**config.mk**
```make
export PLATFORM = ihp-sg13g2
export DESIGN_NAME = serial_magnitude_comparator
export DESIGN_NICKNAME = d
export VERILOG_FILES = /design/src/rtl/serial_cmp_pkg.sv /design/src/rtl/serial_cmp_bit_cell.sv /design/src/rtl/serial_magnitude_comparator.sv
export SDC_FILE = /design/constraint.sdc
export NUM_CORES = 1
export LEC_CHECK = 0
export BUFFER_PORTS_ARGS = -buffer_cell sg13g2_buf_2
export CORE_MARGIN = 20
export CORE_UTILIZATION = 35
export CTS_CLUSTER_SIZE = 4
export DETAILED_ROUTE_END_ITERATION = 8
export GPL_TIMING_DRIVEN = 0
export MAX_ROUTING_LAYER = Metal4
export SLEW_MARGIN = 20
export SYNTH_ARGS = -nofsm -noshare
export SYNTH_HDL_FRONTEND = slang
export SYNTH_SLANG_ARGS = --single-unit
```
**constraint.sdc**
```tcl
create_clock -name clk -period 0.9 [get_ports clk]
set_input_delay 0.09 -clock clk [delete_from_list [all_inputs] [get_ports clk]]
set_output_delay 0.09 -clock clk [all_outputs]
set_load 0.01 [all_outputs]
```
**src/rtl/serial_cmp_pkg.sv**
```systemverilog
// Shared types for the bit-serial magnitude comparator: FSM state encoding,
// the g/e/l result bundle and the bit-counter width helper.
package serial_cmp_pkg;

  typedef enum logic [1:0] {
    IDLE  = 2'd0,
    SHIFT = 2'd1,
    DONE  = 2'd2
  } state_t;

  typedef struct packed {
    logic g;
    logic e;
    logic l;
  } result_t;

  // Counter only has to hold WIDTH-1, so $clog2(WIDTH) bits suffice (min 1).
  function automatic int cnt_width(input int width);
    return (width <= 2) ? 1 : $clog2(width);
  endfunction

endpackage

```
**src/rtl/serial_cmp_bit_cell.sv**
```systemverilog
// Single-bit MSB-first comparison step: latches the first differing bit
// and reports which operand is larger at that bit.
module serial_cmp_bit_cell (
  input  logic a_bit,
  input  logic b_bit,
  input  logic decided,
  output logic decided_next,
  output logic gt_next,
  output logic lt_next
);

  assign decided_next = decided | (a_bit ^ b_bit);
  assign gt_next      = a_bit;
  assign lt_next      = ~a_bit;

endmodule

```
**src/rtl/serial_magnitude_comparator.sv**
```systemverilog
// Bit-serial MSB-first unsigned comparator with g/e/l cascade and
// valid/ready handshakes. Optional early exit: SERIAL_CMP_EARLY_EXIT_EN.
module serial_magnitude_comparator
  import serial_cmp_pkg::*;
#(
  parameter int WIDTH = 8
) (
  input  logic             clk,
  input  logic             rst_n,
  input  logic             in_valid,
  output logic             in_ready,
  input  logic [WIDTH-1:0] a,
  input  logic [WIDTH-1:0] b,
  input  logic             g_in,
  input  logic             e_in,
  input  logic             l_in,
  output logic             out_valid,
  input  logic             out_ready,
  output logic             g_out,
  output logic             e_out,
  output logic             l_out
);

  localparam int CW = cnt_width(WIDTH);

  state_t           state;
  state_t           state_nxt;
  logic [WIDTH-1:0] sh_a;
  logic [WIDTH-1:0] sh_b;
  logic [CW-1:0]    cnt;
  logic             decided;
  logic             gt;
  logic             lt;
  result_t          cas;
  result_t          res;

  logic dec_cell;
  logic gt_cell;
  logic lt_cell;
  logic take;
  logic last_bit;
  logic go_done;
  logic gt_final;
  logic lt_final;

  serial_cmp_bit_cell u_cell (
    .a_bit        (sh_a[WIDTH-1]),
    .b_bit        (sh_b[WIDTH-1]),
    .decided      (decided),
    .decided_next (dec_cell),
    .gt_next      (gt_cell),
    .lt_next      (lt_cell)
  );

  assign take     = dec_cell & ~decided;
  assign last_bit = (cnt == '0);
  assign gt_final = take ? gt_cell : gt;
  assign lt_final = take ? lt_cell : lt;

`ifdef SERIAL_CMP_EARLY_EXIT_EN
  assign go_done = last_bit | take;
`else
  assign go_done = last_bit;
`endif

  // State register
  always_ff @(posedge clk or negedge rst_n) begin
    if (!rst_n) state <= IDLE;
    else        state <= state_nxt;
  end

  // Next-state logic
  always_comb begin
    state_nxt = state;
    case (state)
      IDLE:    if (in_valid)  state_nxt = SHIFT;
      SHIFT:   if (go_done)   state_nxt = DONE;
      DONE:    if (out_ready) state_nxt = IDLE;
      default:                state_nxt = IDLE;
    endcase
  end

  // Handshake outputs
  always_comb begin
    in_ready  = (state == IDLE);
    out_valid = (state == DONE);
  end

  // Shift registers, counter, decision and result registers
  always_ff @(posedge clk or negedge rst_n) begin
    if (!rst_n) begin
      sh_a    <= '0;
      sh_b    <= '0;
      cnt     <= '0;
      decided <= 1'b0;
      gt      <= 1'b0;
      lt      <= 1'b0;
      cas     <= '0;
      res     <= '0;
    end else begin
      case (state)
        IDLE: begin
          if (in_valid) begin
            sh_a    <= a;
            sh_b    <= b;
            cnt     <= CW'(WIDTH - 1);
            decided <= 1'b0;
            cas     <= '{g: g_in, e: e_in, l: l_in};
          end
        end
        SHIFT: begin
          if (take) begin
            decided <= 1'b1;
            gt      <= gt_cell;
            lt      <= lt_cell;
          end
          sh_a <= sh_a << 1;
          sh_b <= sh_b << 1;
          if (!last_bit) cnt <= cnt - CW'(1);
          // Cascade passes through untouched when the operands are equal.
          if (go_done) begin
            if (dec_cell) res <= '{g: gt_final, e: 1'b0, l: lt_final};
            else          res <= cas;
          end
        end
        default: ;
      endcase
    end
  end

  assign g_out = res.g;
  assign e_out = res.e;
  assign l_out = res.l;

endmodule

```
==> results of run 1 <==
-- power by group through the flow --
| stage | sequential, mW | combinational (mW) | clock (mW) |
|---|---|---|---|
| 3_5_place_dp | 2.82 | 1.13 | 0 |
| 4_1_cts | 2.81 | 1.53 | 0.709 |
| 2_1_floorplan | 2.75 | 0.810 | 0 |
| 3_3_place_gp | 2.80 | 1.06 | 0 |
| 6_report | 2.85 | 1.83 | 0.697 |
| 5_1_grt | 2.88 | 1.97 | 0.761 |
-- critical path: stages (launching register included) --
cell and delay, ns:
dfrbpq_2 0.20, buf_16 0.08, buf_16 0.07, o21ai_1 0.14, buf_2 0.14, buf_8 0.10
nand2_2 0.05, o21ai_1 0.04
-- sequential cells by signal, summed over array words and instances, names as in the netlist --
register	count
state	2
gt	1
cas	3
decided	1
sh_b	8
l_out	1
lt	1
g_out	1
e_out	1
sh_a	8
cnt	3
-- per-layer routing --
layer | track usage [%] | vias up | share of wire (%)
Metal4 | 0.0300 | 0 | 2.1
Metal3 | 8.03 | 32 | 42
Metal1 | - | 666 | -
Metal5 | - | - | 0
Metal2 | 11.9 | 626 | 56
-- cells by family (layout without fill, tap and decap cells) --
logic type	count (synthesis)	count (layout)	synth area share, %
flops	30	30	57.9
simple gates	36	36	12.4
compound gates	52	52	20.5
xor+xnor	1	1	0.572
buf+inv	16	88	5.79
mux	4	4	2.86
-- worst paths after layout --
kind,slack [ns],to,depth (start not counted)
hold / removal,0.03,state[1],2
min in group asynchronous,0.17,sh_b[2],2
setup reg to reg,-0.04,sh_a[3],7
hold reg to reg,0.28,e_out,2
max in group asynchronous,0.15,sh_b[3],4
setup / recovery,-0.04,sh_a[3],7
-- cell type report --
class,count,area [sq um],area share [%]
flip-flops and latches,30,1480,41.7
multi-input cells,93,985,27.9
repair buffers,61,700,19.8
plain buffers,6,178,5.03
clock buffers,9,131,3.69
inverters,10,56.2,1.59
clock inverters,2,10.9,0.308
-- repair_timing --
| action | CTS | global route |
|---|---|---|
| pin swaps | 3 | 10 |
| setup buffers | 11 | 14 |
| hold buffers | 0 | 0 |
| setup endpoints to repair | 23 | 27 |
| resized for setup | 33 | 20 |
| hold endpoints to repair | 0 | 0 |
-- layout by cell type, fill, tap and decap left out, types with 2 or more instances in the layout --
master	Yosys	routed
nor3_2	0	2
nand2_1	15	4
nand2b_1	2	2
buf_8	0	4
nor2b_1	3	2
nor3_1	4	2
dfrbpq_1	30	27
a221oi_1	2	2
nor2b_2	2	3
nor2_2	1	2
buf_4	1	9
and2_1	2	2
inv_1	10	11
buf_16	1	7
buf_2	2	33
nor2_1	5	4
dfrbpq_2	0	3
buf_1	2	23
a21oi_1	5	5
mux2_1	4	4
nand2_2	1	12
o21ai_1	24	24
a22oi_1	20	20
-- through the flow --
step	hold WS [ns]	cells	util (%)	setup TNS, ns	instance area, sq um
5_1_grt	0.0150	211	52.4	-1.22	3540
2_1_floorplan	0.172	139	-	0	2540
3_5_place_dp	0.245	177	42.5	-4.73	2860
6_report	0.0297	211	52.4	-0.406	3540
3_3_place_gp	0.236	166	41.3	-0.376	2790
4_1_cts	0.0253	198	48.8	-0.171	3290
==> impl_metrics.py, run 1 <==
metrics = {
    "timing": {
        "layout_min_cycle_time_ns": 0.944,
        "rsz0062_at_grt": "true",
        "fin_ws_ns": -0.0438,
        "period_share_pct": 105,
        "timing_hold_violations_final": 0,
        "tightestPinTransition_ns": 0.250,
        "setup_viol": 13,
        "fin_skew_ns": 0.00652,
        "drv_fanout": 0,
        "slew_headroom_pct": 90.0,
        "maxSlewViolCount": 0,
        "fmaxAchievable_ghz": 1.06,
    },
    "floorplanning": {
        "start_util_pct": 37.7,
        "die_y_um": 125,
        "die_area_sq_um": 15700,
        "die_w_um": 125,
        "n_tap_cell": 0,
        "num_rows": 21,
        "core_sq_um": 6740,
        "ios": 28,
    },
    "clock_network": {
        "clk_latency_ns": 0.22,
        "cts_buffers": 9,
        "root_buffer": "buf_4",
        "cts_tree": "done",
        "cts_sinks": 30,
        "htreeDepth": 3,
        "ctsLongestPathBuffers": 2,
        "clkTransAtPathRegs_ns": 0.04,
    },
    "synthesis": {
        "synth.area.top_cells": "dfrbpq_1 58%, o21ai_1 8.6%, a22oi_1 8.5%",
        "yosys-top-cells-count": "30 x dfrbpq_1, 24 x o21ai_1, 20 x a22oi_1",
        "synthCells": 139,
        "yosys_register_bits": 30,
        "avgSynthCellArea_sq_um": 18.3,
        "synth_top_area_share_pct": 57.9,
        "synth.cell_area_sq_um": 2540,
        "synth_top_cell_by_area": "dfrbpq_1",
        "synth.distinct_cells": 23,
        "synth-main-ff-cell": "dfrbpq_1",
        "ys_seq_area_share_pct": 57.9,
        "syn_nets": 162,
        "synth.most_common_cell": "dfrbpq_1",
        "yosysWarnings": 1,
    },
    "power": {
        "seqPwrFrac_pct": 53.0,
        "pwr-share-clk_pct": 13.0,
        "p_leak_nw": 230,
        "sw_frac_of_total_pct": 26.0,
        "worst_ir_drop_vdd_uv": 9470,
        "finalPower_mw": 5.37,
        "power.internal_mw": 3.97,
        "netSwitchingPower_mw": 1.40,
        "power_frac_comb_pct": 34.1,
        "power_density_nw_per_um2": 1520,
    },
    "global_routing": {
        "gr-usage-all-layers_pct": 6.79,
        "grt_max_degree": 9,
        "antenna_found_initial": 0,
        "grt_pass1_vias": 1347,
        "grt_pass1_wl_um": 8380,
        "overflow": 0,
    },
    "route": {
        "wl_metal4_um": 119,
        "metal2_length_um": 3150,
        "dr_wl_metal3_um": 2400,
        "drt_wl_total_um": 5670,
        "wl_per_cell_um": 26.9,
        "firstDrtPassIters": 4,
        "antenna_left": 0,
        "drc": 0,
        "drt_iter0_drc": 91,
        "num_vias": 1324,
        "avgViaCountPerCell": 6.27,
    },
    "placement": {
        "pre_cts_ws_ns": -0.348,
        "gp_congestion": 0.632,
        "place_hpwl_um": 3840,
        "port_buffers": 27,
    },
    "setup_path": {
        "cp.required_ns": 0.99,
        "cp-start-kind": "flip-flop",
        "crit_path_end_kind": "flip-flop",
        "rr_startpoint": "state[0]",
        "crit_start": "state[0]",
        "worstSetupPathType": "flip-flop to flip-flop",
        "path_max_fanout": 8,
        "worst_ep_arrival_time_ns": 1.04,
    },
    "job": {
        "max-cap-violations": 0,
    },
    "cells_and_area": {
        "diodes": 0,
        "syn_to_final_growth_pct": 39.2,
        "drive_above_1_share_pct": 36.5,
        "nets": 234,
        "nFillCells": 372,
    },
    "status": {
        "status": "finished with violations",
        "violations": "negative setup slack",
    },
    "hold_path": {
        "hold_path_class": "input port to flip-flop",
        "hold_start": "out_ready",
    },
}
Note: power is estimated with default switching activity, not from simulation.
==> run 2: changes to the inputs <==
Settings changed: SYNTH_HIERARCHICAL from default to 1.
==> impl_metrics.py, run 2 <==
metrics = {
    "clock_network": {
        "cts_sinks": 30,
        "clk_latency_ns": 0.21,
        "htreeDepth": 3,
        "cts_tree": "done",
        "root_buffer": "buf_4",
        "ctsLongestPathBuffers": 2,
        "clkTransAtPathRegs_ns": 0.04,
        "cts_buffers": 9,
    },
    "synthesis": {
        "synth_comb_area_leader": "compound AO/OA/AOI/OAI gates",
        "synth.cell_area_sq_um": 2570,
        "synthCells": 136,
        "synth_compound_area_share_pct": 21.1,
        "yosys-top-cells-count": "30 x dfrbpq_1, 29 x o21ai_1, 22 x a22oi_1",
        "synth.most_common_cell": "dfrbpq_1",
        "avgSynthCellArea_sq_um": 18.9,
        "synth.area.top_cells": "dfrbpq_1 57%, o21ai_1 10%, a22oi_1 9.3%",
        "synth-simple-area-share_pct": 7.71,
        "synthMuxAreaShare_pct": 8.49,
        "yosys_register_bits": 30,
        "synth_xor_xnor_area_share_pct": 0.566,
        "synth_top_cell_by_area": "dfrbpq_1",
        "yosysWarnings": 4,
        "ys_seq_area_share_pct": 57.3,
        "syn_nets": 159,
        "synth_top_area_share_pct": 57.3,
        "synth-main-ff-cell": "dfrbpq_1",
        "synth.distinct_cells": 22,
    },
    "route": {
        "drt_iter0_drc": 46,
        "dr_wl_metal3_um": 2500,
        "drt_wl_total_um": 5440,
        "antenna_left": 0,
        "drc": 0,
        "metal2_length_um": 2840,
        "avgViaCountPerCell": 6.31,
        "wl_metal4_um": 97,
        "firstDrtPassIters": 4,
        "wl_per_cell_um": 27.0,
        "num_vias": 1269,
    },
    "timing": {
        "setup_viol": 3,
        "slew_headroom_pct": 90.6,
        "period_share_pct": 102,
        "drv_fanout": 0,
        "maxSlewViolCount": 0,
        "fin_skew_ns": 0.00242,
        "fin_ws_ns": -0.0197,
        "tightestPinTransition_ns": 0.235,
        "timing_hold_violations_final": 0,
        "layout_min_cycle_time_ns": 0.920,
        "finalHoldWorstSlack_ns": 0.0444,
        "rsz0062_at_grt": "true",
        "fmaxAchievable_ghz": 1.09,
    },
    "setup_path": {
        "cp-start-kind": "flip-flop",
        "r2r_slack_ns": -0.01,
        "worstSetupPathType": "flip-flop to output pin",
        "cp.required_ns": 0.81,
        "path_max_fanout": 4,
        "worst_ep_arrival_time_ns": 0.83,
        "crit_path_end_kind": "output pin",
    },
    "cells_and_area": {
        "final_common_cell": "buf_2",
        "final_area_sq_um": 3470,
        "mostFrequentLayoutCells": "31 x buf_2, 29 x o21ai_1, 27 x dfrbpq_1",
        "nFillCells": 386,
        "final_core_util_pct": 51.2,
        "nets": 224,
        "fin_cells": 201,
        "diodes": 0,
        "regArea_sq_um": 1480,
        "syn_to_final_growth_pct": 35.4,
        "multiInputGateArea_sq_um": 1010,
        "largestRegisters": "sh_a (8), sh_b (8)",
        "drive_above_1_share_pct": 32.3,
    },
    "power": {
        "worst_ir_drop_vdd_uv": 17800,
        "p_leak_nw": 232,
        "finalPower_mw": 5.48,
        "power_density_nw_per_um2": 1580,
    },
    "global_routing": {
        "gr-usage-all-layers_pct": 6.96,
        "antenna_found_initial": 0,
        "grt_pass1_vias": 1353,
        "grt_pass1_wl_um": 8520,
        "overflow": 0,
        "grt_max_degree": 9,
    },
    "floorplanning": {
        "die_w_um": 126,
        "core_sq_um": 6780,
        "ios": 28,
        "die_y_um": 126,
        "n_tap_cell": 0,
        "start_util_pct": 37.8,
        "die_area_sq_um": 15800,
        "num_rows": 21,
    },
    "placement": {
        "gp_congestion": 0.645,
        "place_area_sq_um": 2920,
        "placed_cells": 176,
        "place_hpwl_um": 3910,
        "port_buffers": 27,
    },
    "hold_path": {
        "hold_path_class": "input port to flip-flop",
    },
    "status": {
        "status": "finished with violations",
        "violations": "negative setup slack",
    },
    "job": {
        "max-cap-violations": 0,
    },
}
[run 2: cell types whose count changed in the layout (fill, tap and decap cells not counted), sizes merged, moves of 4 or more]
| cell | change |
|---|---|
| nand2 | -12 |
| mux2 | +8 |
| buf | -6 |
| o21ai | +5 |
| nand3 | +4 |
[run 2: final timing paths]
kind | startpoint | to | cells past startpoint
max | state[0] | in_ready | 6
min | a[0] | sh_a[0] | 3
max reg2reg | state[0] | gt | 5
min reg2reg | sh_b[2] | sh_b[2] | 2
max in group asynchronous | rst_n | sh_a[4] | 4
min in group asynchronous | rst_n | sh_b[2] | 2
[run 2: area by class of cell]
class,count,share of cell area [%]
plain buffers,6,4.44
multi-input cells,90,28.9
clock inverters,2,0.313
inverters,8,1.41
clock buffers,9,3.76
flip-flops and latches,30,42.5
repair buffers,56,18.7
[run 2: repair_timing]
item | 4_1_cts | 5_1_grt
resized for setup | 34 | 12
setup endpoints to repair | 18 | 22
setup buffers | 8 | 8
pin swaps | 2 | 2
hold buffers | 0 | 1
endpoints found under the hold margin | 0 | 1
[run 2: logic make-up after synthesis]
logic type	after synthesis
mux	12
xor+xnor	1
simple gates	22
flops	30
compound gates	55
buf+inv	16
[run 2: worst max-delay path: stages, from the launching register on]
cell	delay [ns]
dfrbpq_1	0.18
buf_8	0.08
buf_16	0.07
buf_16	0.07
buf_16	0.07
nor2_2	0.06
buf_2	0.09
[run 2: layer usage]
metal	track usage (%)	part of all wire [%]	vias up
Metal5	-	0	-
Metal4	0.0896	1.8	0
Metal3	8.45	46	27
Metal2	11.9	52	587
Metal1	-	-	655
[run 2: report_power, final]
group	internal [mW]	total [mW]	switching (mW)
sequential	2.58	2.83	0.251
clock	0.371	0.688	0.317
combinational	1.14	1.96	0.821
total	4.09	5.48	1.39
[run 2: metrics by stage]
stage                     TNS [ns]  setup WS [ns]
after floorplan                  0         0.0218
after global placement      -0.297        -0.0501
after detailed placement     -3.12         -0.215
after CTS                   -0.157        -0.0496
after global routing        -0.399        -0.0733
final                      -0.0321        -0.0197
==> run 3: changes to the inputs <==
Clock period 0.9 ns to 1 ns, I/O delays scaled along.
==> impl_metrics.py, run 3 (same netlist as run 2, synthesis figures left out) <==
metrics = {
    "status": {
        "status": "finished clean",
    },
    "clock_network": {
        "htreeDepth": 3,
        "root_buffer": "buf_4",
        "cts_hold_buf": 0,
        "cts_buffers": 9,
        "cts_tree": "done",
        "cts_sinks": 30,
        "clkTransAtPathRegs_ns": 0.04,
        "ctsLongestPathBuffers": 2,
        "clk_latency_ns": 0.22,
    },
    "power": {
        "p_leak_nw": 234,
        "finalPower_mw": 4.98,
        "power.internal_mw": 3.70,
        "netSwitchingPower_mw": 1.28,
        "power_frac_comb_pct": 36.1,
        "power_density_nw_per_um2": 1430,
        "worst_ir_drop_vdd_uv": 14700,
        "pwr-share-clk_pct": 12.8,
        "seqPwrFrac_pct": 51.1,
        "sw_frac_of_total_pct": 25.7,
    },
    "timing": {
        "drv_fanout": 0,
        "slew_headroom_pct": 88.8,
        "fin_skew_ns": 0.00654,
        "tightestPinTransition_ns": 0.280,
        "timing_hold_violations_final": 0,
        "rsz0062_at_grt": "true",
        "setup_viol": 0,
        "maxSlewViolCount": 0,
        "fin_ws_ns": 0.00111,
        "fmaxAchievable_ghz": 1.00,
        "period_share_pct": 99.9,
        "layout_min_cycle_time_ns": 0.999,
        "finalHoldWorstSlack_ns": 0.0311,
    },
    "setup_path": {
        "path_max_fanout": 5,
        "cpMaxStageDelayCell": "dfrbpq_1",
        "crit_path_end_kind": "output pin",
        "worstSetupPathType": "flip-flop to output pin",
        "crit_buf_inv": 6,
        "max_stage_delay_ns": 0.18,
        "cp_common_cell": "buf_16",
        "cp-start-kind": "flip-flop",
        "cp.required_ns": 0.90,
        "path_cells": "buf_8 > buf_16 > buf_16 > buf_16 > buf_16 > nor2_2 > buf_2",
        "cp_top_family": "buffers and inverters",
        "worst_ep_arrival_time_ns": 0.90,
    },
    "floorplanning": {
        "n_tap_cell": 0,
        "start_util_pct": 37.8,
        "die_w_um": 126,
        "ios": 28,
        "die_area_sq_um": 15800,
        "core_sq_um": 6780,
        "die_y_um": 126,
        "num_rows": 21,
    },
    "cells_and_area": {
        "fin_cells": 204,
        "mostFrequentLayoutCells": "29 x o21ai_1, 29 x buf_2, 28 x dfrbpq_1",
        "final_area_sq_um": 3480,
        "syn_to_final_growth_pct": 35.7,
        "nets": 227,
        "diodes": 0,
        "largestRegisters": "sh_a (8), sh_b (8)",
        "drive_above_1_share_pct": 27.5,
    },
    "route": {
        "wl_per_cell_um": 27.7,
        "num_vias": 1295,
        "drc": 0,
        "drt_wl_total_um": 5640,
        "antenna_left": 0,
        "firstDrtPassIters": 4,
        "avgViaCountPerCell": 6.35,
        "drt_iter0_drc": 76,
    },
    "placement": {
        "gp_congestion": 0.647,
        "place_hpwl_um": 3970,
        "placed_cells": 176,
        "pre_cts_ws_ns": -0.126,
        "port_buffers": 27,
        "place_area_sq_um": 2900,
    },
    "hold_path": {
        "hold_path_class": "input port to flip-flop",
    },
    "global_routing": {
        "grt_max_degree": 9,
        "overflow": 0,
        "antenna_found_initial": 0,
        "grt_pass1_vias": 1294,
        "gr-usage-all-layers_pct": 6.92,
        "grt_pass1_wl_um": 8450,
    },
    "job": {
        "max-cap-violations": 0,
    },
}
-- run 3: cell count changes in the layout (fill, tap and decap cells not counted), sizes merged --
cell / change
buf: +4
dlygate4sd3: -1
-- run 3: metal layers --
layer	share of wire [%]	global-route usage [%]	routed length (um)
Metal2	51	12.2	2880
Metal3	44	8.16	2480
Metal4	5.0	0	281
Metal5	0	-	0
-- run 3: path summary, 6_finish.rpt --
path | startpoint | end | slack (ns) | depth (start not counted)
max in group asynchronous | rst_n | sh_a[1] | 0.26 | 4
max reg2reg | decided | gt | 0.03 | 4
min | out_ready | state[1] | 0.03 | 2
min reg2reg | sh_a[2] | sh_a[2] | 0.30 | 2
min in group asynchronous | rst_n | sh_b[2] | 0.17 | 2
max | state[0] | in_ready | 0.001 | 7
-- run 3: repair_timing --
action / CTS / global route
resized for setup: 18 / 16
cloned: 0 / 0
endpoints found under the hold margin: 0 / 0
endpoints found under the setup margin: 16 / 11
pin swaps: 0 / 1
setup buffers: 0 / 17
-- run 3: cell type report --
type                       count  area (sq um)
buffer                         8           205
clock buffer                   9           131
clock inverter                 2          10.9
fill                         382          3300
inverter                       8          49.0
multi-input combinational     90           987
sequential                    30          1470
timing repair buffer          57           626
-- run 3: power by group through the flow --
stage / logic, mW / clock network (mW) / registers (mW)
final: 1.80 / 0.638 / 2.54
after global routing: 1.92 / 0.717 / 2.59
after CTS: 1.37 / 0.654 / 2.54
after detailed placement: 1.20 / 0 / 2.55
after global placement: 1.09 / 0 / 2.53
after floorplan: 0.833 / 0 / 2.50
-- run 3: metrics by stage --
| step | utilization (%) | TNS (ns) |
|---|---|---|
| floorplan | - | 0 |
| global placement | 41.4 | -0.0524 |
| detailed placement | 42.8 | -0.951 |
| CTS | 46.5 | -0.0803 |
| global route | 51.3 | -0.0715 |
| finish | 51.3 | 0 |
